==> config.mk <==
export PLATFORM = asap7
export DESIGN_NAME = ex_operand_stage
export DESIGN_NICKNAME = d
export VERILOG_FILES = /design/src/rtl/ex_operand_stage.sv
export SDC_FILE = /design/constraint.sdc
export NUM_CORES = 1
export LEC_CHECK = 0
export ABC_AREA = 1
export BUFFER_PORTS_ARGS = -buffer_cell BUFx4_ASAP7_75t_R
export CORE_UTILIZATION = 40
export CORNER = WC
export CTS_BUF_LIST = BUFx4_ASAP7_75t_R BUFx8_ASAP7_75t_R
export DETAILED_ROUTE_END_ITERATION = 6
export GPL_TIMING_DRIVEN = 0
export PLACE_DENSITY = 0.61
export SETUP_SLACK_MARGIN = 10.0
export SLEW_MARGIN = 20
export SYNTH_ARGS = -nofsm -noshare
export SYNTH_HDL_FRONTEND = slang
export SYNTH_SLANG_ARGS = --single-unit
==> constraint.sdc <==
# times in ps, capacitances in fF
create_clock -name clk -period 1330 [get_ports clk]
set_clock_uncertainty 15 [all_clocks]
set_input_delay 266 -clock clk [delete_from_list [all_inputs] [get_ports clk]]
set_output_delay 266 -clock clk [all_outputs]
set_load 5 [all_outputs]
==> src/rtl/ex_operand_stage.sv <==
// Execute-stage pipeline register and operand bypass network.
// Holds one decoded instruction and drives the ALU with forwarded operands.
module ex_operand_stage #(
    parameter int DW = 32,
    parameter int RW = 5
) (
    input  logic          clk,
    input  logic          resetn,
    input  logic          ds_valid,
    output logic          es_allowin,
    input  logic [2:0]    ds_aluop,
    input  logic [RW-1:0] ds_rs1,
    input  logic [RW-1:0] ds_rs2,
    input  logic [DW-1:0] ds_rs1_data,
    input  logic [DW-1:0] ds_rs2_data,
    input  logic [DW-1:0] ds_imm,
    input  logic          ds_use_imm,
    input  logic [RW-1:0] ds_rd,
    input  logic          ds_reg_we,
    input  logic          flush,
    input  logic          ms_allowin,
    input  logic          ms_fwd_we,
    input  logic [RW-1:0] ms_fwd_rd,
    input  logic [DW-1:0] ms_fwd_data,
    input  logic          ws_fwd_we,
    input  logic [RW-1:0] ws_fwd_rd,
    input  logic [DW-1:0] ws_fwd_data,
    output logic          es_valid,
    output logic [2:0]    es_aluop,
    output logic [DW-1:0] es_vsrc1,
    output logic [DW-1:0] es_vsrc2,
    output logic [RW-1:0] es_rd,
    output logic          es_reg_we
);

    logic [2:0]    aluop_q;
    logic [RW-1:0] rs1_q, rs2_q, rd_q;
    logic [DW-1:0] op1_q, op2_q, imm_q;
    logic          use_imm_q, reg_we_q;

    logic          capture, holding;
    logic          ws_hit_ds1, ws_hit_ds2, ws_hit_q1, ws_hit_q2;
    logic [DW-1:0] fwd1, fwd2;

    assign es_allowin = !es_valid || ms_allowin;
    assign capture    = ds_valid && es_allowin;
    assign holding    = es_valid && !es_allowin;

    // A WB write landing in the same cycle as a register-file read or a stall
    // must be folded into the stored operand, or it is lost once WB retires.
    assign ws_hit_ds1 = ws_fwd_we && (ds_rs1 != '0) && (ws_fwd_rd == ds_rs1);
    assign ws_hit_ds2 = ws_fwd_we && (ds_rs2 != '0) && (ws_fwd_rd == ds_rs2);
    assign ws_hit_q1  = ws_fwd_we && (rs1_q  != '0) && (ws_fwd_rd == rs1_q);
    assign ws_hit_q2  = ws_fwd_we && (rs2_q  != '0) && (ws_fwd_rd == rs2_q);

    always_ff @(posedge clk or negedge resetn) begin
        if (!resetn) begin
            es_valid <= 1'b0;
        end else if (flush) begin
            es_valid <= 1'b0;
        end else if (es_allowin) begin
            es_valid <= ds_valid;
        end
    end

    always_ff @(posedge clk or negedge resetn) begin
        if (!resetn) begin
            aluop_q   <= '0;
            rs1_q     <= '0;
            rs2_q     <= '0;
            op1_q     <= '0;
            op2_q     <= '0;
            imm_q     <= '0;
            use_imm_q <= 1'b0;
            rd_q      <= '0;
            reg_we_q  <= 1'b0;
        end else if (capture) begin
            aluop_q   <= ds_aluop;
            rs1_q     <= ds_rs1;
            rs2_q     <= ds_rs2;
            op1_q     <= ws_hit_ds1 ? ws_fwd_data : ds_rs1_data;
            op2_q     <= ws_hit_ds2 ? ws_fwd_data : ds_rs2_data;
            imm_q     <= ds_imm;
            use_imm_q <= ds_use_imm;
            rd_q      <= ds_rd;
            reg_we_q  <= ds_reg_we;
        end else if (holding) begin
            if (ws_hit_q1) op1_q <= ws_fwd_data;
            if (ws_hit_q2) op2_q <= ws_fwd_data;
        end
    end

    // MEM is younger than WB, so its result wins when both target the same register.
    always_comb begin
        fwd1 = op1_q;
        if (rs1_q == '0)
            fwd1 = '0;
        else if (ms_fwd_we && (ms_fwd_rd == rs1_q))
            fwd1 = ms_fwd_data;
        else if (ws_fwd_we && (ws_fwd_rd == rs1_q))
            fwd1 = ws_fwd_data;

        fwd2 = op2_q;
        if (rs2_q == '0)
            fwd2 = '0;
        else if (ms_fwd_we && (ms_fwd_rd == rs2_q))
            fwd2 = ms_fwd_data;
        else if (ws_fwd_we && (ws_fwd_rd == rs2_q))
            fwd2 = ws_fwd_data;
    end

    assign es_vsrc1  = fwd1;
    assign es_vsrc2  = use_imm_q ? imm_q : fwd2;
    assign es_aluop  = aluop_q;
    assign es_rd     = rd_q;
    assign es_reg_we = reg_we_q && es_valid;

endmodule

==> asap7_excerpts/config.mk <==
# From asap7/config.mk (excerpt)
# A value set with ?= is a default, which the design's own settings replace.
export DONT_USE_CELLS          = *x1p*_ASAP7* *xp*_ASAP7*
export DONT_USE_CELLS          += SDF* ICG*
export IO_PLACER_H             ?= M4
export IO_PLACER_V             ?= M5
export PLACE_DENSITY ?= 0.60
export MIN_ROUTING_LAYER       ?= M2
export MIN_CLK_ROUTING_LAYER   ?= M4
export MAX_ROUTING_LAYER       ?= M7
==> asap7_excerpts/tech.lef <==
# From asap7/lef/asap7_tech_1x_201209.lef (excerpt)
LAYER M1
  TYPE ROUTING ;
  DIRECTION VERTICAL ;
  PITCH 0.036 ;
  WIDTH 0.018 ;
END M1
LAYER M2
  TYPE ROUTING ;
  DIRECTION HORIZONTAL ;
  WIDTH 0.018 ;
  PITCH 0.045 0.036 ;
END M2
LAYER M3
  TYPE ROUTING ;
  DIRECTION VERTICAL ;
  PITCH 0.036 ;
  WIDTH 0.018 ;
END M3
LAYER M4
  TYPE ROUTING ;
  DIRECTION HORIZONTAL ;
  PITCH 0.048 ;
  WIDTH 0.024 ;
END M4
LAYER M5
  TYPE ROUTING ;
  DIRECTION VERTICAL ;
  PITCH 0.048 ;
  WIDTH 0.024 ;
END M5
LAYER M6
  TYPE ROUTING ;
  DIRECTION HORIZONTAL ;
  PITCH 0.064 ;
  WIDTH 0.032 ;
END M6
LAYER M7
  TYPE ROUTING ;
  DIRECTION VERTICAL ;
  PITCH 0.064 ;
  WIDTH 0.032 ;
  TYPE ROUTING ;
  DIRECTION VERTICAL ;
END M7
# From asap7/lef/asap7sc7p5t_28_R_1x_220121a.lef (excerpt)
SITE asap7sc7p5t
  CLASS CORE ;
  SIZE 0.054 BY 0.270 ;
END asap7sc7p5t
==> asap7_excerpts/setRC.tcl <==
# From asap7/setRC.tcl (excerpt)
# kohm/um and fF/um, for estimates until the routed wires are extracted.
set_layer_rc -layer M2 -resistance 4.62311E-02 -capacitance 1.84542E-01
set_layer_rc -layer M3 -resistance 3.63251E-02 -capacitance 1.53955E-01
set_layer_rc -layer M4 -resistance 2.03083E-02 -capacitance 1.89434E-01
set_layer_rc -layer M5 -resistance 1.93005E-02 -capacitance 1.71593E-01
set_layer_rc -layer M6 -resistance 1.18619E-02 -capacitance 1.76146E-01
set_layer_rc -layer M7 -resistance 1.25311E-02 -capacitance 1.47030E-01
set_wire_rc -signal -resistance 3.23151E-02 -capacitance 1.73323E-01
set_wire_rc -clock -resistance 5.13971E-02 -capacitance 1.44549E-01
==> asap7_excerpts/cells.lib <==
/* Excerpt of the cell library that the flow read, with its values unchanged. Cells: for some kinds
   of gate, the type with the most instances after synthesis (run 1). It also covers part of the
   worst setup path after layout (run 1). Delay tables are given for some arcs of that path, cut to
   the rows and columns near its slews and loads. Of an arc's conditions, only those that set its
   delay on the path are kept. The other tables are samples, cut to their first index points. All
   files have the units and conditions of the first. Other cells, attributes and tables are omitted.
   */
/* asap7/lib/NLDM/asap7sc7p5t_INVBUF_RVT_SS_nldm_220122.lib.gz */
library (asap7sc7p5t_INVBUF_RVT_SS_nldm_211120) {
  delay_model : table_lookup;
  capacitive_load_unit (1,ff);
  leakage_power_unit : "1pW";
  time_unit : "1ps";
  voltage_unit : "1V";
  input_threshold_pct_fall : 50;
  input_threshold_pct_rise : 50;
  nom_temperature : 100;
  nom_voltage : 0.63;
  output_threshold_pct_fall : 50;
  output_threshold_pct_rise : 50;
  slew_lower_threshold_pct_fall : 10;
  slew_lower_threshold_pct_rise : 10;
  slew_upper_threshold_pct_fall : 90;
  slew_upper_threshold_pct_rise : 90;
  operating_conditions (PVT_0P63V_100C) {
    process : 1;
    temperature : 100;
    voltage : 0.63;
  }
  lu_table_template (delay_template_7x7_x1) {
    variable_1 : input_net_transition;
    variable_2 : total_output_net_capacitance;
  }
  cell (BUFx2_ASAP7_75t_R) {
    area : 0.0729;
    pin (Y) {
      direction : output;
      function : "A";
      timing () {
        related_pin : "A";
        timing_sense : positive_unate;
        timing_type : combinational;
        cell_rise (delay_template_7x7_x1) {
          index_1 ("10, 20");
          index_2 ("5.76, 11.52, 23.04");
          values ( \
            "41.1868, 59.9505, 96.839", \
            "44.8399, 63.53, 100.531" \
          );
        }
      }
    }
    pin (A) {
      direction : input;
      capacitance : 0.5065;
    }
  }
  cell (INVx1_ASAP7_75t_R) {
    area : 0.04374;
    leakage_power () {
      value : 707.158;
    }
    pin (Y) {
      direction : output;
      function : "!A";
      timing () {
        related_pin : "A";
        timing_sense : negative_unate;
        timing_type : combinational;
        cell_fall (delay_template_7x7_x1) {
          index_1 ("40, 80, 160");
          index_2 ("2.88, 5.76");
          values ( \
            "31.9242, 45.8725", \
            "44.0278, 61.344", \
            "60.0924, 84.6722" \
          );
        }
      }
    }
    pin (A) {
      direction : input;
      capacitance : 0.578766;
    }
  }
}
/* asap7/lib/NLDM/asap7sc7p5t_OA_RVT_SS_nldm_211120.lib.gz */
library (asap7sc7p5t_OA_RVT_SS_nldm_211120) {
  lu_table_template (delay_template_7x7_x1) {
    variable_1 : input_net_transition;
    variable_2 : total_output_net_capacitance;
  }
  cell (OAI21x1_ASAP7_75t_R) {
    area : 0.11664;
    leakage_power () {
      value : 1909.21;
    }
    pin (Y) {
      direction : output;
      function : "(!A1 * !A2) + (!B)";
      timing () {
        related_pin : "A2";
        timing_sense : negative_unate;
        timing_type : combinational;
        cell_rise (delay_template_7x7_x1) {
          index_1 ("40, 80");
          index_2 ("0.72, 1.44");
          values ( \
            "23.016, 28.2691", \
            "28.5238, 35.1494" \
          );
        }
      }
    }
    pin (A1) {
      direction : input;
      capacitance : 1.02824;
    }
    pin (A2) {
      direction : input;
      capacitance : 0.874367;
    }
    pin (B) {
      direction : input;
      capacitance : 1.16756;
    }
  }
}
/* asap7/lib/NLDM/asap7sc7p5t_SEQ_RVT_SS_nldm_220123.lib */
library (asap7sc7p5t_SEQ_RVT_SS_nldm_220123) {
  power_lut_template (passive_power_template_7x1) {
    variable_1 : input_transition_time;
  }
  cell (DFFASRHQNx1_ASAP7_75t_R) {
    area : 0.37908;
    leakage_power () {
      value : 4004.39;
    }
    pin (QN) {
      direction : output;
      function : "IQN";
    }
    pin (CLK) {
      direction : input;
      capacitance : 0.433982;
      internal_power () {
        when : "(!D * !RESETN * !SETN * !QN)";
        rise_power (passive_power_template_7x1) {
          index_1 ("5, 10, 20");
          values ( \
            "0.212268, 0.210696, 0.208206" \
          );
        }
      }
    }
    pin (D) {
      direction : input;
      capacitance : 0.527811;
    }
    pin (RESETN) {
      direction : input;
      capacitance : 0.704025;
    }
    pin (SETN) {
      direction : input;
      capacitance : 1.02641;
    }
    ff (IQN,IQNN) {
      clear : "!SETN";
      clocked_on : "CLK";
      next_state : "!D";
      preset : "!RESETN";
    }
  }
}
/* asap7/lib/NLDM/asap7sc7p5t_SIMPLE_RVT_SS_nldm_211120.lib.gz */
library (asap7sc7p5t_SIMPLE_RVT_SS_nldm_211120) {
  lu_table_template (delay_template_7x7_x1) {
    variable_1 : input_net_transition;
    variable_2 : total_output_net_capacitance;
  }
  cell (AND2x2_ASAP7_75t_R) {
    area : 0.08748;
    pin (Y) {
      direction : output;
      function : "(A * B)";
      timing () {
        related_pin : "A";
        timing_sense : positive_unate;
        timing_type : combinational;
        cell_rise (delay_template_7x7_x1) {
          index_1 ("10, 20");
          index_2 ("1.44, 2.88");
          values ( \
            "29.7593, 35.4373", \
            "32.3821, 38.0424" \
          );
        }
      }
    }
    pin (A) {
      direction : input;
      capacitance : 0.447496;
    }
    pin (B) {
      direction : input;
      capacitance : 0.490388;
    }
  }
  cell (NAND2x1_ASAP7_75t_R) {
    area : 0.08748;
    leakage_power () {
      value : 1019.9;
    }
    pin (Y) {
      direction : output;
      function : "(!A) + (!B)";
    }
    pin (A) {
      direction : input;
      capacitance : 0.924899;
    }
    pin (B) {
      direction : input;
      capacitance : 0.924444;
    }
  }
  cell (NOR2x1_ASAP7_75t_R) {
    area : 0.08748;
    leakage_power () {
      value : 1352.53;
    }
    pin (Y) {
      direction : output;
      function : "(!A * !B)";
    }
    pin (A) {
      direction : input;
      capacitance : 0.940205;
    }
    pin (B) {
      direction : input;
      capacitance : 0.955654;
    }
  }
  cell (XOR2x2_ASAP7_75t_R) {
    area : 0.16038;
    pin (Y) {
      direction : output;
      function : "(A * !B) + (!A * B)";
      timing () {
        related_pin : "B";
        timing_sense : negative_unate;
        timing_type : combinational;
        when : "A";
        cell_rise (delay_template_7x7_x1) {
          index_1 ("5, 10, 20");
          index_2 ("1.44, 2.88");
          values ( \
            "48.0497, 54.0224", \
            "49.7618, 55.7399", \
            "53.2917, 59.2748" \
          );
        }
      }
    }
    pin (A) {
      direction : input;
      capacitance : 0.847255;
    }
    pin (B) {
      direction : input;
      capacitance : 0.901156;
    }
  }
}
# Word-level counts from Yosys, hierarchy flattened
# Index checks and enable logic that the tools add are counted.
# op_classes
reduce_logical	30
mux	17
n_eq_ne	6
# ops
op	n
2-to-1 mux 32 bit	15
== test 5 bit	6
nonzero test 5 bit	4
logical AND 1 bit	15
logical NOT 5 bit	2
nonzero test 2 bit	4
AND reduction 2 bit	2
logical NOT 1 bit	2
2-to-1 mux 1 bit	2
logical OR 1 bit	1
# totals
elab_cells	63
input_bits	197
register_bits	117

# Logic depth before layout (Yosys ltp)
# Gate-level depths: netlist (run 1).
# depth
depth_word	6
depth_mapped	10

# Worst setup path after synthesis (run 1)
# OpenSTA, ideal clock, no wires.
# synth_timing
kind	input -> output
start	in ws_fwd_rd[2]
end	out es_vsrc1[13]
slack_ps	464.5
t_arrival_ps	584.5
required_ps	1049.0
n_path_buf	3
cell_stages	9
path_cell_list	BUFx4f > XOR2x2 > NAND3x1 > NOR2x1 > BUFx4f > BUFx3 > NOR2x1 > AO21x1 > AOI21x1
# synth_via
elab_chain_cells	5
# synth_rtl
element	line	rtl
start: declaration	26	input logic [RW-1:0] ws_fwd_rd,
== test 5 bit	100	else if (ws_fwd_we && (ws_fwd_rd == rs1_q))
logical AND 1 bit	100	
2-to-1 mux 32 bit	100	
2-to-1 mux 32 bit	98	else if (ms_fwd_we && (ms_fwd_rd == rs1_q))
2-to-1 mux 32 bit	96	if (rs1_q == '0)
end: declaration	30	output logic [DW-1:0] es_vsrc1,
# No other way between the ends.

# Worst setup path after layout (run 1)
# layout_timing
start	in ms_fwd_rd[0]
end	out es_vsrc2[18]
# layout_via
elab_chain_cells	5
# layout_rtl
element	line	rtl
start: declaration	23	input logic [RW-1:0] ms_fwd_rd,
== test 5 bit	106	else if (ms_fwd_we && (ms_fwd_rd == rs2_q))
logical AND 1 bit	106	
2-to-1 mux 32 bit	106	
2-to-1 mux 32 bit	104	if (rs2_q == '0)
2-to-1 mux 32 bit	113	assign es_vsrc2 = use_imm_q ? imm_q : fwd2;
end: declaration	31	output logic [DW-1:0] es_vsrc2,
# No other way between the ends.

# The excerpt's cells in the synthesized netlist (run 1)
# synth_cells_by_type
cell_type	n	total_area_um2
OAI21x1	201	23.445
NAND2x1	149	13.035
INVx1	120	5.249
DFFASRHQNx1	117	44.352
NOR2x1	108	9.448
BUFx2	55	4.010
XOR2x2	26	4.170
AND2x2	19	1.662
other types (18)	296	30.603
all cells	1091	135.973

# Worst setup path after layout (run 1), arc by arc
# Loads are pin plus wire capacitance. Wire resistance can move a delay away from a plain table lookup.
# layout_launch
kind	input -> output
port_arrival_ps	266.0
# layout_path_arcs
cell_type	pins	edge_in_out	wire_delay_in_ps	input_slew_ps	load_fF	cell_delay_ps	out_arrival_ps
BUFx4	A->Y	fall->fall	0.0	0.1	2.20	36.8	302.9
XOR2x2	B->Y	fall->rise	0.2	18.6	0.56	49.1	352.2
AND3x1	B->Y	rise->rise	0.0	15.1	0.62	35.3	387.6
AND2x2	A->Y	rise->rise	0.1	18.4	0.80	29.4	417.1
BUFx2	A->Y	rise->rise	0.1	13.8	7.20	46.2	463.4
INVx1	A->Y	rise->fall	2.6	60.0	4.73	47.7	513.7
BUFx2	A->Y	fall->fall	0.3	61.2	12.66	74.7	588.7
OAI21x1	A2->Y	fall->rise	1.5	74.8	1.10	31.2	621.4
OAI21x1	A1->Y	rise->fall	0.1	38.3	1.31	20.9	642.4
BUFx4	A->Y	fall->fall	0.2	26.9	5.20	51.7	694.3
# layout_capture
t_arrival_ps	694.8
required_ps	1049.0
slack_ps	354.2

==> metrics.md, run 1 <==
| Metric | Value |
|---|---|
| Ant. Diodes | `0` |
| Clock buffer depth | `2` |
| Peak VDD IR | `0.0006237 V` |
| Synth cell count leaders | `201 x OAI21x1, 149 x NAND2x1, 120 x INVx1` |
| Latest clock arrival within the worst-skew pair | `116 ps` |
| Reg2reg start | `es_valid` |
| Die span in y | `20.44 um` |
| Cell taking the most area after synthesis | `DFFASRHQNx1` |
| RSZ-0062 raised after global routing | `no` |
| Post-synth top area share | `32.62%` |
| Share of layout cells above drive strength 1 | `30.19%` |
| Post-DRT Antenna Nets | `0` |
| Post-synth top flop | `DFFASRHQNx1` |
| Port bufs | `268` |
| Root Driver | `BUFx4` |
| Leakage | `1837 nW` |
| Gpl congestion | `0.5672` |
| Min-Delay Endpoint | `es_aluop[2]` |
| Num Clock Sinks | `117` |
| Worst path arrival time | `695 ps` |
| Syn Area/Cell | `0.1246 um2` |
| Post-route insts no fill | `1641` |
| Detailed placement HPWL | `3257 um` |
| CP Max Fanout | `10` |
| Cell Pwr Density | `1725 nW/um2` |
| Tightest Pin Transition | `174.5 ps` |
| Cell variety after synth | `26` |
| Setup TNS | `0 ps` |
| Most common cell in the netlist | `OAI21x1` |
| Crit path required time | `1049 ps` |
| Slew HR | `45.47%` |
| Initial DRT Pass Iterations | `4` |
| #FFs+latches synth | `117` |
| Routed wire length | `4270 um` |
| CTS Buf Count | `17` |
| FF-to-FF End | `op1_q[29]` |
| Global-route usage over all layers | `12.56%` |
| Endpoint kind of the worst setup timing path | `output port` |
| Die ar. | `417.7 um2` |
| Critical path startpoint category | `input port` |
| Placed cells | `1611` |
| Synthesized instance count | `1091` |
| Tmin final | `975.8 ps` |
| Hold Fails Final Rpt | `0` |
| Final Cycle Share | `73.37%` |
| Reg2Reg Setup Slack | `780 ps` |
| Yosys warnings | `1` |
| TritonCTS clock tree | `done` |
| Ys async rst share | `100.0%` |
| Post-DR wirelength/cell | `2.602 um` |
| Pins Over Slew Limit | `0` |
| Clock-pin slew on the worst setup and hold paths | `23 ps` |
| Initial drt markers | `247` |
| Tightest Hold Check Type | `reg -> reg` |
| Area Overhead vs Synth | `30.40%` |
| DRC violations left | `0` |
| Initial Util | `40.94%` |
| WHS Path Cells | `2` |
| Num rows | `67` |
| Max-cap violations | `0` |
| Endpoints failing setup | `0` |
| Post-Syn Area | `136.0 um2` |
| Largest net degree at the start of global routing | `50` |
| Ranking of synthesized cells by area | `DFFASRHQNx1 33%, OAI21x1 17%, NAND2x1 9.6%` |
| Reg2reg path depth | `9` |
| HP Start | `es_aluop[2]` |
| DR vias | `11370` |
| Vias per cell | `6.929` |
| Core Region | `332.1 um2` |
| Status | `finished, final reports clean` |
| Fmax achieved | `1025 MHz` |
| Remaining Overflow, GRT | `0` |
| Register area share after synthesis | `32.62%` |
| Postcts setup bufs | `0` |
| Number of hold buffers added after cts | `0` |
| Global-route wire length before repair | `6242 um` |
| Die width | `20.44 um` |
| Fin nets | `1693` |
| Post_cts resized | `0` |
| H-Tree Level Count | `4` |
| Number of global-route vias before repair | `10690` |
| Ports | `272` |
| WS Path Type | `in -> out` |
sequential cells by signal, summed over array words and instances, names as in the netlist:
signal and count:
es_rd 5, rs2_q 5, imm_q 32, use_imm_q 1, op2_q 32, reg_we_q 1
rs1_q 5, es_aluop 3, es_valid 1, op1_q 32
power breakdown:
group          switching [W]  internal (W)
combinational      0.0000810     0.0000634
sequential        0.00000542     0.0000803
clock              0.0000339     0.0000399
area by class of cell:
type	instances	area [um2]
clock inverters	10	0.6998
repair buffers	270	28.30
plain buffers	77	6.459
fillers	1975	154.8
multi-input cells	774	79.72
inverters	122	5.395
well taps	134	3.907
clock buffers	20	3.353
tie cells	117	5.118
flip-flops and latches	117	44.35
layer usage:
layer  global-route usage [%]  share of wire, %  wire (um)
M7                          0                 0          0
M6                          0                 0          0
M5                      4.252               5.6        237
M4                      4.482                12        493
M3                      23.90                45       1927
M2                      29.11                38       1612
worst max path at each step:
stage	slack (ps)	startpoint	to	cells past startpoint
3_5_place_dp	356	ms_fwd_rd[0]	es_vsrc2[18]	10
3_3_place_gp	357	ms_fwd_rd[0]	es_vsrc2[18]	10
5_1_grt	341	ms_fwd_rd[0]	es_vsrc2[22]	10
6_report	354	ms_fwd_rd[0]	es_vsrc2[18]	10
2_1_floorplan	465	ws_fwd_rd[2]	es_vsrc1[13]	9
4_1_cts	356	ms_fwd_rd[0]	es_vsrc2[18]	10
cell usage in the layout, fill, tap and decap left out, types with 26 or more instances in the layout:
| master | n |
|---|---|
| NOR2x1 | 108 |
| AOI21x1 | 101 |
| DFFASRHQNx1 | 117 |
| NAND2x1 | 149 |
| INVx1 | 120 |
| OAI21x1 | 201 |
| AND3x1 | 47 |
| XOR2x2 | 26 |
| BUFx2 | 55 |
| AO21x1 | 86 |
| BUFx4 | 269 |
| TIEHIx1 | 117 |
kinds of logic (layout without fill, tap and decap cells):
kind of cell	Yosys count	count (layout)	share of synthesized area, %
AO/OA/AOI/OAI	389	389	31.51
AND/OR/NAND/NOR	354	354	23.46
buffers and inverters	199	499	8.718
flip-flops	117	117	32.62
XOR/XNOR	31	31	3.656
other	1	117	0.03217
worst max-delay path, cell delays in order:
cell	delay [ps]
BUFx4	37
XOR2x2	49
AND3x1	35
AND2x2	29
BUFx2	46
INVx1	48
BUFx2	75
OAI21x1	31
OAI21x1	21
BUFx4	52
per-stage QoR:
stage / hold slack [ps] / setup WS (ps) / instance area (um2) / util, % / power (W)
after floorplan: 85.60 / 464.5 / 141.0 / - / 0.0001857
after global placement: 87.14 / 357.0 / 172.3 / 51.88 / 0.0002326
after detailed placement: 87.65 / 356.0 / 173.3 / 52.16 / 0.0002336
after CTS: 88.31 / 356.1 / 177.3 / 53.38 / 0.0003075
after global routing: 91.34 / 341.1 / 177.3 / 53.38 / 0.0003166
final: 88.08 / 354.2 / 177.3 / 53.38 / 0.0003058
(Power assumes the default switching activity.)
==> inputs of run 2 (changes only) <==
--- a/config.mk
+++ b/config.mk
@@ -12,7 +12,7 @@
 export CTS_BUF_LIST = BUFx4_ASAP7_75t_R BUFx8_ASAP7_75t_R
 export DETAILED_ROUTE_END_ITERATION = 6
 export GPL_TIMING_DRIVEN = 0
-export PLACE_DENSITY = 0.61
+export PLACE_DENSITY = 0.63
 export SETUP_SLACK_MARGIN = 10.0
 export SLEW_MARGIN = 20
 export SYNTH_ARGS = -nofsm -noshare
==> constraint.sdc (replaced) <==
# times in ps, capacitances in fF
create_clock -name clk -period 822 [get_ports clk]
set_clock_uncertainty 15 [all_clocks]
set_input_delay 164.4 -clock clk [delete_from_list [all_inputs] [get_ports clk]]
set_output_delay 164.4 -clock clk [all_outputs]
set_load 5 [all_outputs]
==> run 2 against run 1 <==
Die area did not move. Wire length is 0.21% higher. Sequential share of layout area is essentially flat. Global-route usage is essentially flat. Critical endpoint unchanged. Register-to-register slack got worse by 500 ps.
==> metrics.md, run 2 (same netlist as run 1, synthesis figures left out) <==
| Metric | Value |
|---|---|
| Status | `finished, final reports clean` |
| Largest net degree at the start of global routing | `46 (-8.0%)` |
| Peak VDD IR | `0.001037 V (+66%)` |
| Busiest grt layer | `M2` |
| Global routing M4 resource utilization | `3.850% (-0.63 points)` |
| Core Region | `332.1 um2 (unchanged)` |
| Detailed placement HPWL | `3265 um (+0.27%)` |
| DRC violations left | `0 (unchanged)` |
| CP Max Fanout | `10 (unchanged)` |
| Post-DR wirelength/cell | `2.601 um (about the same)` |
| Setup WS post-layout | `35.40 ps (-318.8 ps)` |
| Fin nets | `1696 (+0.18%)` |
| Number of hold buffers added after cts | `0 (unchanged)` |
| Pint | `0.0002945 W (+60%)` |
| Root Driver | `BUFx4` |
| Top flop regs | `imm_q x32, op1_q x32, op2_q x32` |
| H-Tree Level Count | `4 (unchanged)` |
| Tightest Hold Check Type | `in -> async` |
| Endpoints failing setup | `0 (unchanged)` |
| Crit path depth | `9 (-1)` |
| Endpoint kind of the worst setup timing path | `output port` |
| Gpl congestion | `0.5694 (+0.39%)` |
| Worst path slowest cell | `DFFASRHQNx1` |
| Global-route wire length before repair | `6230 um (-0.19%)` |
| Latest clock arrival within the worst-skew pair | `116 ps (about the same)` |
| Max-cap violations | `0 (unchanged)` |
| Remaining Overflow, GRT | `0 (unchanged)` |
| Clock-pin slew on the worst setup and hold paths | `24 ps (about the same)` |
| DP Area | `173.1 um2 (about the same)` |
| DR vias | `11460 (+0.81%)` |
| M2 Use GR | `28.70% (-0.41 points)` |
| WHS | `31.77 ps (-56.30 ps)` |
| CTS Buf Count | `17 (unchanged)` |
| Slowest stage delay, CP | `118 ps (+43 ps)` |
| Setup TNS | `0 ps (unchanged)` |
| Most common cell after layout, fill and taps aside | `BUFx4` |
| Vias per cell | `6.968 (+0.56%)` |
| Reg2reg start | `es_valid` |
| Pins Over Slew Limit | `0 (unchanged)` |
| Hold Fails Final Rpt | `0 (unchanged)` |
| Die span in y | `20.44 um (unchanged)` |
| Global-route usage over all layers | `12.51% (-0.046 points)` |
| GRT M3 Usage | `24.64% (+0.74 points)` |
| Reg2Reg Setup Slack | `275 ps (-505 ps)` |
| Share of layout cells above drive strength 1 | `30.51% (+0.32 points)` |
| Number of global-route vias before repair | `10670 (-0.12%)` |
| Dpl ws | `46.78 ps (-309.2 ps)` |
| WS Path Type | `reg -> out` |
| Highest-count cells in the layout ignoring fill and taps | `268 x BUFx4, 201 x OAI21x1, 148 x NAND2x1` |
| Leakage | `1844 nW (+0.35%)` |
| Switching share of power | `40.12% (+0.77 points)` |
| Post-DRT Antenna Nets | `0 (unchanged)` |
| TritonCTS clock tree | `done` |
| Initial drt markers | `129 (-48%)` |
| Largest delay share family, worst path | `buffers and inverters` |
| Net Switching | `0.0001985 W (+65%)` |
| Area Overhead vs Synth | `30.63%` |
| Num rows | `67 (unchanged)` |
| Worst path arrival time | `607 ps (-88 ps)` |
| Slew HR | `56.10% (+11 points)` |
| Seq pwr share | `28.0% (about the same)` |
| Tightest Pin Transition | `140.5 ps (-34.02 ps)` |
| Final instance area | `177.6 um2 (+0.18%)` |
| Tmin final | `786.6 ps` |
| Clock power share | `24.3% (about the same)` |
| Fmax achieved | `1271 MHz` |
| FF-to-FF End | `op2_q[16]` |
| Fin util | `53.48% (+0.097 points)` |
| Ports | `272 (unchanged)` |
| Crit path capture | `es_vsrc2[18]` |
| Final Cycle Share | `95.69%` |
| Num Clock Sinks | `117 (unchanged)` |
| RSZ-0062 raised after global routing | `no` |
| Power share of the combinational group | `47.7% (about the same)` |
| Cell Pwr Density | `2786 nW/um2 (+62%)` |
| Ant. Diodes | `0 (unchanged)` |
| Crit path from | `rs2_q[4]` |
| Buf+Inv Stages, Crit Path | `4 (-1)` |
| Clock buffer depth | `2 (unchanged)` |
| Crit path required time | `643 ps (-406 ps)` |
| Die width | `20.44 um (unchanged)` |
| Routed wire length | `4279 um (+0.21%)` |
| Initial Util | `40.94% (unchanged)` |
| Die ar. | `417.7 um2 (unchanged)` |
| Critical path startpoint category | `flip-flop` |
| Initial DRT Pass Iterations | `4 (unchanged)` |
| Port bufs | `268 (unchanged)` |
| Worst-path cell chain | `XOR2x2 -> AND3x1 -> AND2x2 -> BUFx2 -> INVx2 -> BUFx3 -> OAI21x1 -> OAI21x1 -> BUFx4` |
| Top cell by count, worst path | `OAI21x1` |
| Reg2reg path depth | `9 (unchanged)` |
[run 2: cell types whose count changed in the layout (fill, tap and decap cells not counted), moves of 2 or more]
cell,change
BUFx2,-4
INVx5,+2
INVx4,+2
BUFx3,+7
[run 2: final cells by class]
cell class                      count  area, um2
Tie cell                          117      5.118
Multi-Input combinational cell    774      79.78
Clock inverter                     13      1.021
Clock buffer                       18      3.076
Inverter                          122      5.409
Timing Repair Buffer              273      28.42
Tap cell                          134      3.907
Sequential cell                   117      44.35
Buffer                             77      6.546
Fill cell                        1990      154.5
[run 2: how the worst min path moves through the flow]
stage	from	endpoint	slack, ps	cells after the start
3_3_place_gp	es_rd[3]	es_rd[3]	87	2
2_1_floorplan	imm_q[0]	imm_q[0]	86	2
3_5_place_dp	es_rd[2]	es_rd[2]	87	2
6_report	resetn	imm_q[10]	32	1
5_1_grt	resetn	imm_q[4]	25	1
4_1_cts	resetn	op1_q[5]	32	1
[run 2: stage by stage]
stage,cells,power [W]
after floorplan,1207,0.0002996
after global placement,1609,0.0003749
after detailed placement,1611,0.0003766
after CTS,1642,0.0004964
after global routing,1645,0.0005117
final,1645,0.0004948
[run 2: what timing repair did]
item                                    CTS  global route
resized for setup                         4             4
endpoints found under the setup margin   33            49
setup buffers                             0             3
[run 2: worst reg2reg max path: stages (launching register included)]
cell and delay (ps):
DFFASRHQNx1 103, NOR2x1 43, INVx2 46, AND2x2 45, BUFx6f 35, INVx4 31
AOI21x1 58, BUFx3 77, NOR2x1 38, OAI21x1 22
[run 2: power by group through the flow]
stage	Sequential [W]	Combinational [W]	Clock, W
2_1_floorplan	0.000140	0.000160	0
3_5_place_dp	0.000141	0.000235	0
4_1_cts	0.000139	0.000236	0.000121
3_3_place_gp	0.000141	0.000233	0
5_1_grt	0.000140	0.000246	0.000126
6_report	0.000139	0.000236	0.000120
[run 2: per-layer routing]
metal  wire, um  vias to the layer above
M1            -                     4224
M2         1622                     6264
M3         1999                      763
M4          420                      205
M5          234                        4
M6            0                        2
M7            2                        -
